`src/rtl/apb_arbiter.sv`:
```
// Two-requester round-robin arbiter onto an APB bus with two slaves (GPIO, UART).
// Handles one transfer at a time, with a wait-state timeout and an error response for bad selects.
module apb_arbiter #(
  parameter int unsigned TIMEOUT = 15
) (
  input  logic        PCLK,
  input  logic        PRESET,
  input  logic [1:0]  req_valid,
  input  logic [3:0]  req_sel,
  input  logic [1:0]  req_write,
  input  logic [9:0]  req_addr,
  input  logic [63:0] req_wdata,
  output logic [1:0]  req_done,
  output logic [1:0]  req_err,
  output logic [31:0] rdata,
  output logic        PSEL1,
  output logic        PSEL2,
  output logic        PENABLE,
  output logic        PWRITE,
  output logic [4:0]  PADDR,
  output logic [31:0] PWDATA,
  input  logic        PREADY1,
  input  logic        PREADY2,
  input  logic [31:0] PRDATA1,
  input  logic [31:0] PRDATA2
);

  localparam int unsigned N_REQ  = 2;
  localparam int unsigned SEL_W  = 2;
  localparam int unsigned ADDR_W = 5;
  localparam int unsigned DATA_W = 32;
  localparam int unsigned CNT_W  = (TIMEOUT > 1) ? $clog2(TIMEOUT) : 1;

  localparam logic [SEL_W-1:0] SEL_GPIO = SEL_W'(1);
  localparam logic [SEL_W-1:0] SEL_UART = SEL_W'(2);

  typedef enum logic [1:0] {
    IDLE   = 2'd0,
    SETUP  = 2'd1,
    ACCESS = 2'd2
  } state_e;

  typedef struct packed {
    logic [SEL_W-1:0]  sel;
    logic              write;
    logic [ADDR_W-1:0] addr;
    logic [DATA_W-1:0] wdata;
  } xfer_t;

  state_e             state_q, state_d;
  logic               gnt_q, gnt_d;
  logic               ptr_q, ptr_d;
  xfer_t              xfer_q, xfer_d;
  logic [CNT_W-1:0]   wait_q, wait_d;
  logic               psel1_q, psel1_d;
  logic               psel2_q, psel2_d;
  logic               penable_q, penable_d;
  logic [N_REQ-1:0]   done_q, done_d;
  logic [N_REQ-1:0]   err_q, err_d;
  logic [DATA_W-1:0]  rdata_q, rdata_d;

  logic               pick;
  xfer_t              cand;
  logic               cand_ok;
  logic               pready_sel;
  logic [DATA_W-1:0]  prdata_sel;
  logic               timed_out;

  // Round-robin choice: on contention the requester that did not complete last wins.
  always_comb begin
    if (req_valid == 2'b11) begin
      pick = ~ptr_q;
    end else begin
      pick = ~req_valid[0];
    end
    cand.sel   = pick ? req_sel[3:2]    : req_sel[1:0];
    cand.write = pick ? req_write[1]    : req_write[0];
    cand.addr  = pick ? req_addr[9:5]   : req_addr[4:0];
    cand.wdata = pick ? req_wdata[63:32] : req_wdata[31:0];
    cand_ok    = (cand.sel == SEL_GPIO) || (cand.sel == SEL_UART);
  end

  // Only the latched slave's handshake is observed.
  always_comb begin
    pready_sel = (xfer_q.sel == SEL_GPIO) ? PREADY1 : PREADY2;
    prdata_sel = (xfer_q.sel == SEL_GPIO) ? PRDATA1 : PRDATA2;
    timed_out  = (wait_q == CNT_W'(TIMEOUT - 1));
  end

  // Next-state and registered-output logic.
  always_comb begin
    state_d   = state_q;
    gnt_d     = gnt_q;
    ptr_d     = ptr_q;
    xfer_d    = xfer_q;
    wait_d    = wait_q;
    psel1_d   = psel1_q;
    psel2_d   = psel2_q;
    penable_d = penable_q;
    done_d    = '0;
    err_d     = '0;
    rdata_d   = '0;

    case (state_q)
      IDLE: begin
        if ((|req_valid) && (done_q == '0)) begin
          gnt_d  = pick;
          xfer_d = cand;
          wait_d = '0;
          if (cand_ok) begin
            psel1_d = (cand.sel == SEL_GPIO);
            psel2_d = (cand.sel == SEL_UART);
            state_d = SETUP;
          end else begin
            // Bad select never reaches the bus; complete with error immediately.
            done_d[pick] = 1'b1;
            err_d[pick]  = 1'b1;
            ptr_d        = pick;
          end
        end
      end

      SETUP: begin
        penable_d = 1'b1;
        state_d   = ACCESS;
      end

      ACCESS: begin
        if (pready_sel || timed_out) begin
          state_d       = IDLE;
          psel1_d       = 1'b0;
          psel2_d       = 1'b0;
          penable_d     = 1'b0;
          done_d[gnt_q] = 1'b1;
          err_d[gnt_q]  = ~pready_sel;
          ptr_d         = gnt_q;
          if (pready_sel && !xfer_q.write) begin
            rdata_d = prdata_sel;
          end
        end else begin
          wait_d = wait_q + CNT_W'(1);
        end
      end

      default: begin
        state_d   = IDLE;
        psel1_d   = 1'b0;
        psel2_d   = 1'b0;
        penable_d = 1'b0;
      end
    endcase
  end

  always_ff @(posedge PCLK) begin
    if (PRESET) begin
      state_q   <= IDLE;
      gnt_q     <= 1'b0;
      ptr_q     <= 1'b1;
      xfer_q    <= '0;
      wait_q    <= '0;
      psel1_q   <= 1'b0;
      psel2_q   <= 1'b0;
      penable_q <= 1'b0;
      done_q    <= '0;
      err_q     <= '0;
      rdata_q   <= '0;
    end else begin
      state_q   <= state_d;
      gnt_q     <= gnt_d;
      ptr_q     <= ptr_d;
      xfer_q    <= xfer_d;
      wait_q    <= wait_d;
      psel1_q   <= psel1_d;
      psel2_q   <= psel2_d;
      penable_q <= penable_d;
      done_q    <= done_d;
      err_q     <= err_d;
      rdata_q   <= rdata_d;
    end
  end

  assign req_done = done_q;
  assign req_err  = err_q;
  assign rdata    = rdata_q;
  assign PSEL1    = psel1_q;
  assign PSEL2    = psel2_q;
  assign PENABLE  = penable_q;
  assign PWRITE   = xfer_q.write;
  assign PADDR    = xfer_q.addr;
  assign PWDATA   = xfer_q.wdata;

endmodule

```
`config.mk`:
```
export PLATFORM = asap7
export DESIGN_NAME = apb_arbiter
export DESIGN_NICKNAME = d
export VERILOG_FILES = /design/src/rtl/apb_arbiter.sv
export SDC_FILE = /design/constraint.sdc
export NUM_CORES = 1
export LEC_CHECK = 0
export ABC_AREA = 1
export BUFFER_PORTS_ARGS = -buffer_cell BUFx2_ASAP7_75t_R
export CELL_PAD_IN_SITES_DETAIL_PLACEMENT = 0
export CELL_PAD_IN_SITES_GLOBAL_PLACEMENT = 1
export CORE_MARGIN = 3
export CORE_UTILIZATION = 36
export CORNER = BC
export DETAILED_ROUTE_END_ITERATION = 7
export PLACE_DENSITY_LB_ADDON = 0.3
export SKIP_CTS_REPAIR_TIMING = 1
export SYNTH_ARGS = -nofsm -noshare
export SYNTH_HDL_FRONTEND = slang
export SYNTH_SLANG_ARGS = --single-unit
```
`constraint.sdc`:
```
# times in ps, capacitances in fF
create_clock -name PCLK -period 225 [get_ports PCLK]
set_clock_uncertainty 15 [all_clocks]
set_input_delay 22.5 -clock PCLK [delete_from_list [all_inputs] [get_ports PCLK]]
set_output_delay 22.5 -clock PCLK [all_outputs]
set_load 2 [all_outputs]
```
==> results of run 1 <==
[through the flow]
stage                     power, mW  setup WS [ps]  area, µm²  std cells  utilization, %
final                          1.87           7.74       96.1       1024            53.6
after global routing           1.93           1.35       96.1       1024            53.6
after CTS                      1.76           12.0       83.5        851            46.6
after detailed placement       1.41           7.36       81.8        836            45.6
after global placement         1.40           9.43       81.8        836            45.6
after floorplan                1.30           30.9       66.9        569               -
[registers in the layout (all words and copies together), names as in the netlist, 2 cells and up]
name      flops
rdata        32
PWDATA       32
req_err       2
state_q       2
PADDR         5
wait_q        4
xfer_q        2
req_done      2
[kinds of logic (layout without fill, tap and decap cells)]
| group | count (synthesis) | count (layout) | synth area share [%] |
|---|---|---|---|
| simple gates | 154 | 154 | 23.0 |
| buf+inv | 186 | 543 | 16.2 |
| flops | 87 | 87 | 37.9 |
| compound gates | 140 | 140 | 22.4 |
| xor+xnor | 2 | 2 | 0.501 |
[power groups by stage]
stage          registers, mW  clock network, mW  logic (mW)
2_1_floorplan          0.735                  0       0.563
3_3_place_gp           0.739                  0       0.663
3_5_place_dp           0.739                  0       0.667
4_1_cts                0.716              0.379       0.669
5_1_grt                0.718              0.396       0.816
6_report               0.716              0.373       0.776
[final cells by class]
class                   count  area [µm²]  area share (%)
inverters                 116        5.13            5.34
clock inverters             2       0.146           0.152
repair buffers            412        30.3            31.6
flip-flops and latches     87        25.4            26.4
clock buffers              13        1.57            1.64
well taps                  98        2.86            2.97
multi-input cells         296        30.7            31.9
[how the worst max path moves through the flow]
stage | from | to | cells after the start
after detailed placement | req_valid[0] | PADDR[0] | 8
after global placement | req_valid[0] | PWDATA[1] | 8
after floorplan | xfer_q[39] | rdata[10] | 9
final | ptr_q | PWDATA[22] | 8
after CTS | req_done[1] | PWDATA[29] | 7
after global routing | req_done[1] | PWDATA[29] | 7
[cell usage in the layout, fill, tap and decap left out, types with 2 or more instances in the layout]
cell      netlist  final
BUFx2          60    400
INVx1         112    112
DFFHQNx1       87     87
AND2x2         43     43
OA21x2         43     43
AND3x1         40     40
AO21x1         39     39
AO22x1         28     28
NAND2x1        24     24
AND2x4         20     20
NOR2x1         14     14
OA211x2        12     12
BUFx3           2     11
AOI21x1        10     10
BUFx4           0      9
OAI21x1         6      6
NAND2x2         5      5
INVx2           4      4
NAND3x1         4      4
OR4x1           2      2
BUFx12          0      2
INVx3           0      2
BUFx6f          7      2
[routing by layer]
layer  vias to the layer above  track usage, %
M1                        2459               -
M2                        2940            12.0
M3                         381            8.46
M4                         119            6.03
M5                           2            4.52
M6                           0               0
M7                           -               0
[worst max-delay path, cell delays in order (launching register included)]
cell and delay (ps):
DFFHQNx1 47, AND2x2 22, NOR2x1 12, INVx1 12, NOR2x1 13, BUFx3 24, AO22x1 30, OA21x2 17
BUFx2 13
==> impl_metrics.py, run 1 <==
metrics = {
    "pwr": {
        "power.switching_mw": 0.597,
        "internal-power_mw": 1.27,
        "swShare_pct": 32.0,
        "irDropWorstVdd_mv": 5.53,
        "p_clk_share_pct": 20.0,
        "comb_power_share_pct": 41.6,
        "p_per_area_mw_per_mm2": 19400,
        "power_leakage_nw": 59.9,
        "p_seq_share_pct": 38.4,
    },
    "clocking": {
        "cts_buffers": 9,
        "path_clk_slew_ps": 19,
        "cts_tree": "built",
        "clk_latency_ps": 47,
        "clk_path_buf_depth": 2,
        "cts-root-buf": "BUFx4",
        "cts_max_level": 3,
        "clock_sinks": 87,
    },
    "detailed_routing": {
        "dr.pass1.iters": 3,
        "vias_per_cell": 5.76,
        "route.m3.wl_um": 760,
        "drt-initial-drc-count": 100,
        "drt-m2-wl_um": 769,
        "vias": 5901,
        "remaining_drc_errors": 0,
        "final_antenna_net_count": 0,
        "routed-wl-m4_um": 386,
        "drt-total-wl_mm": 2.14,
        "wl_per_cell_um": 2.09,
    },
    "die": {
        "io_pins": 227,
        "rows": 49,
        "core_area_um2": 179,
        "dieArea_um2": 385,
        "die_w_um": 19.6,
        "start_util_pct": 37.3,
        "die_y_um": 19.6,
    },
    "sta": {
        "drv_slew": 0,
        "final.setup.tns_ps": 0,
        "clock.fmax_mhz": 4600,
        "final.period_utilization_pct": 96.6,
        "worst_slew_pin_slew_ps": 84.2,
        "rsz0062_at_grt": "false",
        "fin_hold_ws_ps": -15.0,
        "hold_viol_final": 46,
        "slew_headroom_pct": 73.7,
        "setup_viol": 0,
        "fin_crit_ps": 217,
    },
    "critical_path": {
        "crit_fanout": 27,
        "r2r_cells": 8,
        "arrival_ps": 250,
        "reg2reg_from": "ptr_q",
        "reg2reg_to": "PWDATA[22]",
        "r2r_slack_ps": 8,
        "cp_data_required_time_ps": 258,
        "startpoint_type": "register",
        "critPathCaptureType": "register",
        "crit_type": "register to register",
    },
    "global_routing": {
        "grt_max_degree": 51,
        "grt_pass1_vias": 5035,
        "grt_pass1_wl_mm": 2.89,
        "grt.total_usage_pct": 6.11,
        "grt_overflow": 0,
    },
    "cells_and_area": {
        "drive_above_1_share_pct": 60.2,
        "syn_to_final_growth_pct": 43.7,
        "fill_cells": 960,
        "nets": 1072,
        "num_antenna_cells": 0,
    },
    "synthesis": {
        "netlist.area_leader.share_pct": 37.9,
        "avgSynthCellArea_um2": 0.118,
        "synth.distinct_cells": 27,
        "synth_seq_area_share_pct": 37.9,
        "synth_common_cells": "112 x INVx1, 87 x DFFHQNx1, 60 x BUFx2",
        "synth_top_area_cell": "DFFHQNx1",
        "yosysWarnings": 1,
        "ys_ff_latch": 87,
        "synthTopCellsByArea": "DFFHQNx1 38%, INVx1 7.3%, OA21x2 6.6%",
        "syn_inst": 569,
        "async_flop_share_pct": 0,
        "synth.most_common_cell": "INVx1",
        "synth_flop_cell": "DFFHQNx1",
        "synth_area_um2": 66.9,
        "syn_nets": 719,
    },
    "status": {
        "outcome": "finished with violations",
        "failed_checks": "hold timing",
    },
    "worst_hold_path": {
        "min-delay-start": "PRDATA2[29]",
        "min_path_cells": 3,
        "hold_path_class": "input port to register",
        "min_to": "rdata[29]",
    },
    "place": {
        "hpwl_mm": 1.67,
        "routabilityCongestion": 0.551,
        "io_buffers": 226,
    },
    "job": {
        "maxCapViolCount": 0,
    },
}
Note: power is estimated with default switching activity, not from simulation.
==> run 2: changes to the inputs <==
- PLACE_DENSITY_LB_ADDON: 0.3 -> 0.2
==> run 2 against run 1 <==
Net effect:
- the run still ends with hold timing unresolved
- worst hold slack got worse by 1.6 ps
- clock power fell by 7.8%
- count of clock-buffer cells in the layout fell by 1
- power fell by 1.7%
- sequential share of layout area barely moved
- combinational power barely moved
- sequential cell count did not move
- design area barely moved
- wire length rose by 1.1%
- critical path depth fell by 1
- largest cell class unchanged
- largest power group unchanged
==> impl_metrics.py, run 2 (synthesis gave the netlist of run 1 again) <==
metrics = {
    "status": {
        "outcome": "finished with violations",
        "failed_checks": "hold timing",
    },
    "worst_hold_path": {
        "min-delay-start": "req_wdata[31]",
        "min_path_cells": 3,
        "hold_path_class": "input port to register",
    },
    "clocking": {
        "cts_max_level": 3,
        "clock_sinks": 87,
        "clk_latency_ps": 48,
        "cts_tree": "built",
        "path_clk_slew_ps": 19,
        "cts_buffers": 9,
        "clk_path_buf_depth": 2,
        "cts-root-buf": "BUFx4",
    },
    "detailed_routing": {
        "vias_per_cell": 5.68,
        "drt-initial-drc-count": 51,
        "remaining_drc_errors": 0,
        "routed-wl-m4_um": 438,
        "vias": 5820,
        "dr.pass1.iters": 4,
        "route.m3.wl_um": 762,
        "final_antenna_net_count": 0,
        "wl_per_cell_um": 2.11,
        "drt-m2-wl_um": 723,
        "drt-total-wl_mm": 2.16,
    },
    "critical_path": {
        "reg2reg_from": "req_done[1]",
        "critPathCaptureType": "register",
        "startpoint": "req_done[1]",
        "r2r_slack_ps": 12,
        "critPathMaxStageDelay_ps": 43,
        "crit_fanout": 17,
        "r2r_cells": 7,
        "cp_data_required_time_ps": 251,
        "critical_path.top_delay_family": "compound AO/OA/AOI/OAI gates",
        "cp_num_buf_inv": 2,
        "startpoint_type": "register",
        "cp_slowest_cell": "DFFHQNx1",
        "cp_cell_sequence": "NAND2x1, AOI21x1, NAND2x2, BUFx3, INVx1, OA21x2, OA211x2",
        "critical_path_depth": 7,
        "crit_type": "register to register",
        "arrival_ps": 239,
    },
    "cells_and_area": {
        "nets": 1072,
        "layout.cells.non_filler": 1024,
        "drive_above_1_share_pct": 60.2,
        "fill_cells": 972,
        "finish.instance_area_um2": 96.1,
        "num_antenna_cells": 0,
        "final_cell_mix": "399 x BUFx2, 112 x INVx1, 87 x DFFHQNx1",
        "post-route-util_pct": 53.6,
        "syn_to_final_growth_pct": 43.6,
        "final_common_cell": "BUFx2",
    },
    "pwr": {
        "irDropWorstVdd_mv": 5.29,
        "power_leakage_nw": 59.7,
        "p_per_area_mw_per_mm2": 19100,
        "p_total_mw": 1.83,
    },
    "sta": {
        "fin_hold_ws_ps": -16.6,
        "worst_slew_pin_slew_ps": 81.3,
        "rsz0062_at_grt": "false",
        "fin_crit_ps": 213,
        "final.setup.tns_ps": 0,
        "final.period_utilization_pct": 94.8,
        "drv_slew": 0,
        "hold_viol_final": 42,
        "clock.fmax_mhz": 4690,
        "slew_headroom_pct": 74.6,
        "setup_ws_ps": 11.7,
        "setup_viol": 0,
    },
    "place": {
        "place_worst_setup_slack_ps": 5.73,
        "dp_cells": 838,
        "dpl_cell_area_um2": 82.1,
        "routabilityCongestion": 0.534,
        "hpwl_mm": 1.69,
        "io_buffers": 226,
    },
    "job": {
        "maxCapViolCount": 0,
    },
    "global_routing": {
        "grt_max_degree": 51,
        "grt_overflow": 0,
        "grt.total_usage_pct": 6.23,
        "grt_pass1_vias": 4982,
        "grt_pass1_wl_mm": 2.93,
    },
    "die": {
        "dieArea_um2": 385,
        "rows": 49,
        "core_area_um2": 179,
        "die_w_um": 19.6,
        "start_util_pct": 37.3,
        "die_y_um": 19.6,
        "io_pins": 227,
    },
}
## run 2: cell types whose count changed in the layout (fill, tap and decap cells not counted), sizes merged
cell / before / now
BUF: 425 / 424
INV: 118 / 119
## run 2: cell type report
| type | count | area [µm²] | area share (%) |
|---|---|---|---|
| multi-input combinational | 296 | 30.7 | 32.0 |
| timing repair buffer | 412 | 30.5 | 31.7 |
| sequential | 87 | 25.4 | 26.4 |
| inverter | 116 | 5.13 | 5.34 |
| tap | 98 | 2.86 | 2.97 |
| clock buffer | 12 | 1.30 | 1.35 |
| clock inverter | 3 | 0.219 | 0.228 |
## run 2: worst min-delay path: cells and delay by family
family	cells	cell delay, ps
AOI/OAI and AO/OA	2	27
buffers and inverters	1	10
## run 2: final timing paths
path,to
worst max-delay path,PADDR[0]
worst min-delay path,PWDATA[31]
worst max register to register,PADDR[0]
worst min register to register,ptr_q
## run 2: layer usage
layer / track usage, % / share of wire [%] / up-vias
M7: 0 / 0 / -
M6: 0 / 0 / 0
M5: 4.46 / 11 / 0
M3: 8.79 / 35 / 371
M1: - / - / 2460
M2: 11.2 / 33 / 2864
M4: 7.27 / 20 / 125
## run 2: power by group
| part | internal, mW | switching [mW] | total, mW |
|---|---|---|---|
| logic | 0.400 | 0.374 | 0.774 |
| clock network | 0.144 | 0.200 | 0.344 |
| registers | 0.690 | 0.0257 | 0.716 |
| total | 1.23 | 0.600 | 1.83 |
==> run 3: changes to the inputs <==
- CTS_BUF_LIST: unset -> BUFx16f_ASAP7_75t_R
- PLACE_DENSITY: unset -> 0.9
- PLACE_DENSITY_LB_ADDON: 0.2 -> unset
==> run 3 against run 2 <==
Net effect:
- the run now ends clean
- non-clock buffer count shrank 72
- fmax shrank 2.0%
- die area is the same
- worst hold slack gained 19 ps
- clock power grew 78%
- register-to-register slack lost 4 ps
- core utilization shrank 1.9 points
- sequential power grew 1%
- final cell count shrank 6.9%
==> impl_metrics.py, run 3 (synthesis gave the netlist of run 1 again) <==
metrics = {
    "die": {
        "io_pins": 227,
        "core_area_um2": 179,
        "die_w_um": 19.6,
        "start_util_pct": 37.3,
        "die_y_um": 19.6,
        "dieArea_um2": 385,
        "rows": 49,
    },
    "sta": {
        "fin_hold_ws_ps": 2.64,
        "final.period_utilization_pct": 96.7,
        "fin_crit_ps": 218,
        "drv_slew": 0,
        "clock.fmax_mhz": 4600,
        "hold_viol_final": 0,
        "rsz0062_at_grt": "false",
        "final.setup.tns_ps": 0,
        "setup_viol": 0,
        "slew_headroom_pct": 72.6,
        "worst_slew_pin_slew_ps": 87.7,
    },
    "critical_path": {
        "crit_fanout": 28,
        "r2r_slack_ps": 7,
        "startpoint_type": "register",
        "reg2reg_to": "PWDATA[6]",
        "crit_type": "register to register",
        "arrival_ps": 235,
        "reg2reg_from": "req_done[0]",
        "r2r_cells": 8,
        "cp_data_required_time_ps": 242,
        "critPathCaptureType": "register",
    },
    "clocking": {
        "clock_sinks": 87,
        "clk_path_buf_depth": 2,
        "cts-root-buf": "BUFx16f",
        "clk_latency_ps": 38,
        "cts_max_level": 3,
        "cts_buffers": 9,
        "path_clk_slew_ps": 9,
        "cts_tree": "built",
    },
    "pwr": {
        "p_per_area_mw_per_mm2": 22300,
        "irDropWorstVdd_mv": 5.84,
        "power_leakage_nw": 58.8,
        "p_total_mw": 2.06,
    },
    "detailed_routing": {
        "dr.pass1.iters": 4,
        "wl_per_cell_um": 2.18,
        "drt-initial-drc-count": 63,
        "drt-total-wl_mm": 2.08,
        "vias": 5608,
        "remaining_drc_errors": 0,
        "vias_per_cell": 5.88,
        "final_antenna_net_count": 0,
    },
    "cells_and_area": {
        "final_cell_mix": "326 x BUFx2, 116 x INVx1, 87 x DFFHQNx1",
        "final_common_cell": "BUFx2",
        "drive_above_1_share_pct": 56.4,
        "fill_cells": 895,
        "post-route-util_pct": 51.6,
        "num_antenna_cells": 0,
        "layout.cells.non_filler": 953,
        "nets": 1000,
        "syn_to_final_growth_pct": 38.4,
    },
    "worst_hold_path": {
        "hold_path_class": "input port to register",
        "min-delay-start": "req_wdata[32]",
        "min_path_cells": 3,
        "min_to": "PWDATA[0]",
    },
    "global_routing": {
        "busiest_layer": "M2",
        "m4_usage_pct": 7.89,
        "m2_usage_pct": 12.1,
        "grt.total_usage_pct": 5.99,
        "grt_pass1_vias": 4763,
        "grt_pass1_wl_mm": 2.84,
        "gr-usage-m3_pct": 7.87,
        "grt_overflow": 0,
        "grt_max_degree": 51,
    },
    "place": {
        "hpwl_mm": 1.62,
        "routabilityCongestion": 0.548,
        "dp_cells": 837,
        "io_buffers": 226,
    },
    "job": {
        "maxCapViolCount": 0,
    },
    "status": {
        "outcome": "finished clean",
    },
}
-- run 3: changes by cell type in the layout (fill, tap and decap cells not counted), sizes merged --
cell  previous run  this run
BUF            424       349
INV            119       123
-- run 3: worst max path at each step --
stage,start,endpoint
2_1_floorplan,xfer_q[39],rdata[10]
3_3_place_gp,req_valid[0],wait_q[1]
4_1_cts,req_done[1],wait_q[1]
3_5_place_dp,req_valid[0],wait_q[1]
5_1_grt,req_done[0],PWDATA[6]
6_report,req_done[0],PWDATA[6]
-- run 3: critical path, cell delays in order, from the launching register on --
cell,delay (ps)
DFFHQNx1,39
NAND2x1,14
AOI21x1,13
NAND2x2,20
NOR2x1,13
BUFx3,23
AO22x1,31
OA21x2,16
BUFx2,13
-- run 3: area by class of cell --
| cell class | instances | area (µm²) | share of cell area, % |
|---|---|---|---|
| clock buffer | 9 | 2.89 | 3.12 |
| clock inverter | 7 | 0.408 | 0.441 |
| inverter | 116 | 5.13 | 5.54 |
| multi-input combinational | 296 | 30.7 | 33.2 |
| sequential | 87 | 25.4 | 27.4 |
| tap | 98 | 2.86 | 3.09 |
| timing repair buffer | 340 | 25.2 | 27.2 |
-- run 3: per-layer routing --
metal,wire length (µm),share of wire (%),up-vias
M7,0,0,-
M6,0,0,0
M5,124,6.0,0
M4,506,24,72
M3,675,32,441
M2,773,37,2779
M1,-,-,2316
-- run 3: metrics by stage --
step	setup slack, ps	cell area (µm²)
global route	2.37	92.6
finish	7.48	92.6
global placement	19.1	82.0
detailed placement	18.1	82.0
floorplan	30.9	66.9
CTS	23.0	85.3
-- run 3: where the power goes --
group | internal [mW] | leakage, nW | switching, mW
clock network | 0.373 | 3.16 | 0.240
registers | 0.698 | 14.2 | 0.0248
logic | 0.366 | 41.4 | 0.362
